==> src/rtl/tta_icache.sv <==
// ---------------------------------------------------------------------------
// tta_icache
//   Direct-mapped instruction cache that answers the TTA program counter.
//   Lookup is combinational, so a hit acks in the same cycle as the fetch.
//   On a miss the line is filled from external memory one word at a time.
//   After the last word is written, hit_o pulses once so the PC can retry.
//
// Ports
//   clock_i      rising-edge clock
//   reset_ni     asynchronous active-low reset
//   fetch_i      PC requests the instruction at pc_i
//   pc_i         instruction word address
//   ack_o        instr_o is valid for pc_i this cycle
//   hit_o        one-cycle pulse when the missed line becomes resident
//   instr_o      instruction word read from the cache
//   flush_i      invalidate every line on the next edge
//   mem_req_o    line-fill request, held until mem_ack_i
//   mem_addr_o   line-aligned fill address
//   mem_ack_i    memory accepted the request
//   mem_valid_i  mem_data_i carries the next fill word
//   mem_data_i   fill data, words in ascending order
// ---------------------------------------------------------------------------
module tta_icache #(
  parameter int WIDTH      = 18,
  parameter int DATA       = 32,
  parameter int LINE_BITS  = 2,
  parameter int INDEX_BITS = 4
) (
  input  logic             clock_i,
  input  logic             reset_ni,
  input  logic             fetch_i,
  input  logic [WIDTH-1:0] pc_i,
  output logic             ack_o,
  output logic             hit_o,
  output logic [DATA-1:0]  instr_o,
  input  logic             flush_i,
  output logic             mem_req_o,
  output logic [WIDTH-1:0] mem_addr_o,
  input  logic             mem_ack_i,
  input  logic             mem_valid_i,
  input  logic [DATA-1:0]  mem_data_i
);

  localparam int TAG_BITS = WIDTH - INDEX_BITS - LINE_BITS;
  localparam int LINES    = 1 << INDEX_BITS;
  localparam int WORDS    = 1 << LINE_BITS;

  typedef enum logic [1:0] {IDLE, REQ, FILL, DONE} state_t;

  state_t r_state;
  state_t w_nextState;

  // Storage: only the valid bits need a reset value.
  logic [LINES-1:0]    r_valid;
  logic [TAG_BITS-1:0] r_tag  [LINES];
  logic [DATA-1:0]     r_data [LINES*WORDS];

  // Fill bookkeeping
  logic [INDEX_BITS-1:0] r_lineIdx;
  logic [TAG_BITS-1:0]   r_lineTag;
  logic [LINE_BITS-1:0]  r_count;
  logic                  r_flushed;

  logic [INDEX_BITS-1:0] w_idx;
  logic [LINE_BITS-1:0]  w_word;
  logic [TAG_BITS-1:0]   w_tag;
  logic                  w_hit;
  logic                  w_miss;
  logic                  w_fillWrite;
  logic [LINE_BITS-1:0]  w_fillWord;
  logic                  w_lastWord;

  // Address split and combinational lookup
  always_comb begin
    w_idx   = pc_i[LINE_BITS +: INDEX_BITS];
    w_word  = pc_i[LINE_BITS-1:0];
    w_tag   = pc_i[WIDTH-1 -: TAG_BITS];
    w_hit   = fetch_i & r_valid[w_idx] & (r_tag[w_idx] == w_tag);
    w_miss  = fetch_i & ~w_hit;
    ack_o   = w_hit;
    instr_o = r_data[{w_idx, w_word}];
  end

  // Fill-word strobe. A word that arrives together with mem_ack_i is word 0.
  always_comb begin
    w_fillWrite = mem_valid_i &
                  ((r_state == FILL) | ((r_state == REQ) & mem_ack_i));
    w_fillWord  = (r_state == FILL) ? r_count : '0;
    w_lastWord  = mem_valid_i & (r_state == FILL) &
                  (r_count == {LINE_BITS{1'b1}});
  end

  // State register
  always_ff @(posedge clock_i or negedge reset_ni) begin
    if (!reset_ni) begin
      r_state <= IDLE;
    end else begin
      r_state <= w_nextState;
    end
  end

  // Next-state logic; misses outside IDLE are ignored because the PC holds.
  always_comb begin
    w_nextState = r_state;
    case (r_state)
      IDLE:    if (w_miss)     w_nextState = REQ;
      REQ:     if (mem_ack_i)  w_nextState = FILL;
      FILL:    if (w_lastWord) w_nextState = DONE;
      DONE:                    w_nextState = IDLE;
      default:                 w_nextState = IDLE;
    endcase
  end

  // Outputs decoded from state
  always_comb begin
    mem_req_o = (r_state == REQ);
    hit_o     = (r_state == DONE);
  end

  assign mem_addr_o = {r_lineTag, r_lineIdx, {LINE_BITS{1'b0}}};

  // Fill control and valid bits. A flush seen at any point of a fill,
  // including the cycle that starts it or writes its last word, keeps the
  // filled line invalid so the PC misses again.
  always_ff @(posedge clock_i or negedge reset_ni) begin
    if (!reset_ni) begin
      r_valid   <= '0;
      r_lineIdx <= '0;
      r_lineTag <= '0;
      r_count   <= '0;
      r_flushed <= 1'b0;
    end else begin
      case (r_state)
        IDLE: begin
          if (w_miss) begin
            r_lineIdx <= w_idx;
            r_lineTag <= w_tag;
            r_count   <= '0;
            r_flushed <= flush_i;
          end
        end
        REQ: begin
          if (mem_ack_i) begin
            r_count <= LINE_BITS'(mem_valid_i);
          end
          if (flush_i) begin
            r_flushed <= 1'b1;
          end
        end
        FILL: begin
          if (mem_valid_i) begin
            r_count <= r_count + 1'b1;
          end
          if (flush_i) begin
            r_flushed <= 1'b1;
          end
        end
        default: begin
        end
      endcase

      if (flush_i) begin
        r_valid <= '0;
      end else begin
        if ((r_state == IDLE) && w_miss) begin
          r_valid[w_idx] <= 1'b0;
        end
        if (w_lastWord && !r_flushed) begin
          r_valid[r_lineIdx] <= 1'b1;
        end
      end
    end
  end

  // Tag and data arrays
  always_ff @(posedge clock_i) begin
    if (w_fillWrite) begin
      r_data[{r_lineIdx, w_fillWord}] <= mem_data_i;
    end
    if (w_lastWord) begin
      r_tag[r_lineIdx] <= r_lineTag;
    end
  end

endmodule

==> config.mk <==
export PLATFORM = asap7
export DESIGN_NAME = tta_icache
export DESIGN_NICKNAME = d
export VERILOG_FILES = /design/src/rtl/tta_icache.sv
export SDC_FILE = /design/constraint.sdc
export NUM_CORES = 2
export LEC_CHECK = 0
export BUFFER_PORTS_ARGS = -buffer_cell BUFx2_ASAP7_75t_R
export CORE_ASPECT_RATIO = 1.75
export CORE_MARGIN = 0.5
export CORE_UTILIZATION = 54
export CORNER = BC
export CTS_CLUSTER_DIAMETER = 8
export DETAILED_ROUTE_END_ITERATION = 10
export PLACE_DENSITY = 0.82
export SLEW_MARGIN = 15
export SYNTH_ARGS = -nofsm -noshare
export SYNTH_HDL_FRONTEND = slang
export SYNTH_SLANG_ARGS = --single-unit
==> constraint.sdc <==
# times in ps, capacitances in fF
create_clock -name clock_i -period 810 [get_ports clock_i]
set_input_delay 0 -clock clock_i [delete_from_list [all_inputs] [get_ports clock_i]]
set_output_delay 0 -clock clock_i [all_outputs]
set_load 2 [all_outputs]
# After elaboration in Yosys (flattened, before gate mapping)
# Memory sizes are Yosys's and may differ from the RTL's.
# Cells that the tools add are included.
# classes
addsub	1
n_lt_le_gt_ge	4
eq_ne	10
n_mux	26
bitwise	12
n_reduce_logical	13
# op_table
op	n
$mux 16	4
$and 16x16->16	1
$not 16->16	1
$or 16x16->16	1
$mux 2	7
$eq 12x12->1	1
$lt 4x5->1 const B	2
$mux 1	9
$demux 1 s4	2
$ge 4x1->1 const B	2
$pmux 2 s4	1
$and 1x1->1	7
$eq 2x2->1 const B	3
$ne 2x2->1 const B	3
$pmux 2 s3	1
$reduce_and 3->1	2
$bmux 1 s4	1
$logic_and 1x1->1	4
$ne 2x1->1 const B	2
$reduce_and 4->1	1
$reduce_bool 3->1	1
$add 2x1->2 const B	1
$eq 2x1->1 const B	1
$logic_not 2->1	1
other kinds (7)	7
# totals
reg_bits	37
ramBits	2240
input_bits	56
output_inout_bits	53
wordCells	74
n_memories	2
# memory_table
memory	words	width	read_ports	rd_ports_with_merged_regs	wr	line	rtl
r_data	64	32	1	0	1	56	logic [DATA-1:0] r_data [LINES*WORDS];
r_tag	16	12	1	0	1	55	logic [TAG_BITS-1:0] r_tag [LINES];

# Depth between registers and ports, before layout
# logic_depth
ltp_word	12
depth_mapped	14
depth_no_buf	9

# Worst setup path after synthesis
# No wires, ideal clock.
# synth_path
kind	flip-flop to flip-flop
from	register r_state[1]
to	memory r_tag[11][2] (netlist name)
setup_ps	15.1
arrival_ps	281.6
t_required_ps	794.9
slack_ps	513.3
stages_incl_launch_ff	14
path_buffers	5
period_less_slack_ps	296.7
cell_sequence	DFFASRHQNx1 BUFx2 INVx1 AND2x2 AO21x1 BUFx3 AND2x2 AND4x1 BUFx2 BUFx2 NAND2x1 BUFx2 NAND2x1 OA21x2
# synth_via
elab_chain_cells	5
# synth_lines
item	line	rtl
start: declaration	50	state_t r_state;
start signal: assignment	98	r_state <= w_nextState;
$eq 2x2->1	89	w_lastWord = mem_valid_i & (r_state == FILL) &
$and 1x1->1 (2 in series)	89	
$mux 1	180	if (w_lastWord) begin
$mux 1 (not written as such)	181	r_tag[r_lineIdx] <= r_lineTag;
end: declaration	55	
# Every way passes these cells.

# Worst setup path after layout
# layout_path
from	register r_state[0]
to	memory r_data[44][10]
# layout_via
elab_chain_cells	6
elab_cells_between_ends	8
cone_classes	2 x eq/ne; 3 x mux; 3 x bitwise
# layout_lines
item	line	rtl
$eq 2x1->1	87	((r_state == FILL) | ((r_state == REQ) & mem_ack_i));
$and 1x1->1	87	
$or 1x1->1	87	
$and 1x1->1	86	w_fillWrite = mem_valid_i &
$mux 1	177	if (w_fillWrite) begin
$mux 1 (not written as such)	178	r_data[{r_lineIdx, w_fillWord}] <= mem_data_i;
end: declaration	56	
# Several ways; a longest one is shown, not always the timed one.

==> impl_metrics.py <==
metrics = {
    "placement": {
        "gp_congestion": 0.648,
        "place_hpwl_um": 25800,
        "portBuffers": 106,
        "placed_area_um2": 1510,
        "dp_cells": 12300,
    },
    "power_and_ir_drop": {
        "pwr-share-clk": 0.286,
        "ir_worst_vdd_mv": 3.86,
        "p_leak_nw": 1030,
        "comb_power_share": 0.224,
        "p_seq_frac": 0.490,
        "power_mw": 12.8,
        "powerDensity_nw_per_um2": 7990,
        "p_int_mw": 9.27,
        "p_switching_mw": 3.52,
        "swShare": 0.275,
    },
    "timing": {
        "timing.final.crit_share": 0.592,
        "rsz0062_at_grt": "false",
        "hold_ws_ps": 15.5,
        "tightest_slew_ps": 308,
        "fin_tns_setup_ps": 0,
        "maxSlewHeadroom": 0.0371,
        "min_period_ps": 480,
        "finalSetupViolations": 0,
        "maxSlewViolCount": 0,
        "hold_viol_final": 0,
        "fin_skew_ps": 18.1,
        "fmax_mhz": 2080,
    },
    "clock_network": {
        "cts_setup_buffers": 0,
        "cts_buffers": 101,
        "cts.clk_slew.worst_paths_ps": 17,
        "clock-sinks": 2277,
        "worstSkewPairLatency_ps": 97,
        "ctsResizeCount": 0,
        "cts_max_path_buffers": 3,
        "cts_hold_buf": 392,
        "cts_tree": "done",
        "htreeDepth": 3,
        "cts_root_buffer": "BUFx16f",
    },
    "critical_path": {
        "crit_path_start_kind": "flip-flop",
        "crit_path_end_kind": "flip-flop",
        "worstPathArrival_ps": 563,
        "cp_common_cell": "AND2x2",
        "path_class": "reg -> reg",
        "cp.required_ps": 893,
        "cp_slowest_stage_delay_ps": 89,
        "slowest_stage": "AND4x1",
        "path_cells": "INVx1 > AND2x2 > AO21x1 > AND2x2 > AND4x1 > AND2x2 > BUFx3 > NOR2x1 > AO21x1",
        "cp_max_fo": 41,
    },
    "synth": {
        "ys.flop_type": "DFFHQNx1",
        "synth_area_um2": 1550,
        "syn_avg_cell_area_um2": 0.123,
        "synth.area.top_cells": "DFFHQNx1, AO21x1, NOR2x1, OA211x2, NAND2x1",
        "async_flop_share": 0.0162,
        "synth_top_area_cell": "DFFHQNx1",
        "yosysUniqueCellTypes": 43,
        "ys_ff_latch": 2277,
        "ys_seq_area_frac": 0.430,
        "yosys_warnings": 1,
        "synth_top_cell_area_share": 0.421,
        "synthCells": 12600,
    },
    "final_layout": {
        "fin_area_um2": 1600,
        "instances_no_fill": 12900,
        "areaGrowthSynthToFinish_pct": 3.13,
        "nets": 12200,
        "drive_gt1_frac": 0.210,
        "n_antenna_cell": 0,
    },
    "min_path": {
        "hold_class": "in -> reg",
    },
    "routing": {
        "wl_m2_um": 11700,
        "dr.pass1.iters": 7,
        "finalWirelength_um": 42800,
        "wl_per_cell_um": 3.31,
        "viasPerCell": 8.64,
        "dr_wl_m4_um": 6100,
        "via_count": 112000,
        "m3RoutedLength_um": 22200,
        "antenna_left": 0,
        "drc": 0,
        "drt_iter0_markers": 3199,
    },
    "die": {
        "rows": 262,
        "fp.dieH_um": 71.9,
        "start_util": 0.542,
        "coreArea_um2": 2860,
        "dieWidth_um": 41.5,
        "die_area_um2": 2990,
        "ios": 109,
    },
    "outcome": {
        "status": "complete, no violations",
    },
    "global_route": {
        "grt_max_degree": 136,
        "grt_overflow": 0,
        "track_usage": 0.166,
        "grt_first_pass_wirelength_um": 60300,
        "grt_pass1_vias": 98600,
    },
    "job": {
        "maxCapViolations": 0,
    },
}
metal layers:
metal	GRT usage	share of wire
M4	0.0410	0.14
M7	0.00323	0.0023
M2	0.325	0.27
M3	0.371	0.52
M5	0.0661	0.064
M6	0.0000838	0.00082
placed cells by master, fill, tap and decap left out, types with 6 or more instances in the layout:
| master | instances |
|---|---|
| AO211x2 | 8 |
| DFFASRHQNx1 | 37 |
| AND4x1 | 14 |
| BUFx12 | 15 |
| AO21x1 | 2345 |
| AOI21x1 | 8 |
| DFFHQNx1 | 2240 |
| NOR2x1 | 2048 |
| OR4x1 | 51 |
| OA21x2 | 474 |
| OA211x2 | 1048 |
| INVx5 | 11 |
| OR3x1 | 247 |
| NAND2x1 | 1227 |
| BUFx3 | 134 |
| AND3x2 | 22 |
| XNOR2x2 | 13 |
| INVx3 | 15 |
| BUFx24 | 110 |
| AND3x1 | 213 |
| AO32x1 | 12 |
| OR2x2 | 32 |
| AO33x2 | 12 |
| INVx6 | 7 |
| AND2x2 | 99 |
| OR5x1 | 29 |
| BUFx6f | 34 |
| AO222x2 | 6 |
| INVx1 | 1108 |
| AOI221x1 | 6 |
| BUFx4f | 9 |
| TIEHIx1 | 37 |
| BUFx2 | 503 |
| OAI21x1 | 32 |
| AOI211x1 | 14 |
area by class of cell:
class | instances | area [um^2]
Timing Repair Buffer | 669 | 54.4
Clock buffer | 143 | 53.6
Fill cell | 12900 | 1260
Sequential cell | 2277 | 667
Inverter | 1112 | 48.7
Clock inverter | 49 | 8.91
Tap cell | 656 | 19.1
Tie cell | 39 | 1.71
Multi-Input combinational cell | 7988 | 747
synth_stat cells, drive strengths merged, types with 5 or more instances:
| cell | number |
|---|---|
| AO21 | 2346 |
| DFFHQN | 2240 |
| NOR2 | 2050 |
| NAND2 | 1227 |
| BUF | 1210 |
| INV | 1112 |
| OA211 | 1048 |
| OA21 | 474 |
| OR3 | 247 |
| AND3 | 235 |
| AND2 | 99 |
| OR4 | 51 |
| DFFASRHQN | 37 |
| OAI21 | 32 |
| OR2 | 32 |
| OR5 | 29 |
| AND4 | 14 |
| AOI211 | 14 |
| XNOR2 | 13 |
| AO32 | 12 |
| AO33 | 12 |
| AO211 | 8 |
| AOI21 | 8 |
| AND5 | 6 |
| AO222 | 6 |
| AOI221 | 6 |
| AO221 | 5 |
sequential cells by signal, indices dropped and copies added (netlist names):
register / cells
r_data: 2048
r_state: 2
r_flushed: 1
r_lineIdx: 4
r_count: 2
r_valid: 16
r_lineTag: 12
r_tag: 192
power by group through the flow:
stage / Combinational [mW] / Sequential, mW / Clock (mW)
final: 2.86 / 6.27 / 3.65
after global routing: 2.96 / 6.30 / 3.74
after CTS: 2.82 / 6.27 / 3.64
after detailed placement: 2.72 / 6.43 / 0
after global placement: 2.68 / 6.41 / 0
after floorplan: 2.46 / 6.36 / 0
worst max-delay path, delay by kind of cell (launching register included):
kind,cells,cell delay (ps)
flip-flops,1,71
buffers and inverters,2,68
AND/OR/NAND/NOR,5,251
AO/OA/AOI/OAI,2,43
kinds of logic after synthesis:
family          share of synthesized area
compound gates                      0.253
simple gates                        0.227
buf+inv                            0.0890
other cells                     0.0000564
xor+xnor                          0.00134
flops                               0.430
metrics by stage:
stage                util  worst slack, ps
floorplan               -              513
global placement    0.527              361
detailed placement  0.527              358
CTS                 0.559              351
global route        0.559              330
finish              0.559              330
final timing paths:
check | startpoint | to | slack [ps] | cells after the start
min | mem_data_i[9] | r_data[18][9] | 15 | 7
max | r_state[0] | r_data[44][10] | 330 | 9
min in group asynchronous | reset_ni | r_lineTag[7] | 38 | 11
max reg2reg | r_state[0] | r_data[44][10] | 330 | 9
max in group asynchronous | reset_ni | r_lineTag[8] | 721 | 11
min reg2reg | r_valid[5] | r_valid[5] | 44 | 1
(Power assumes the default switching activity.)
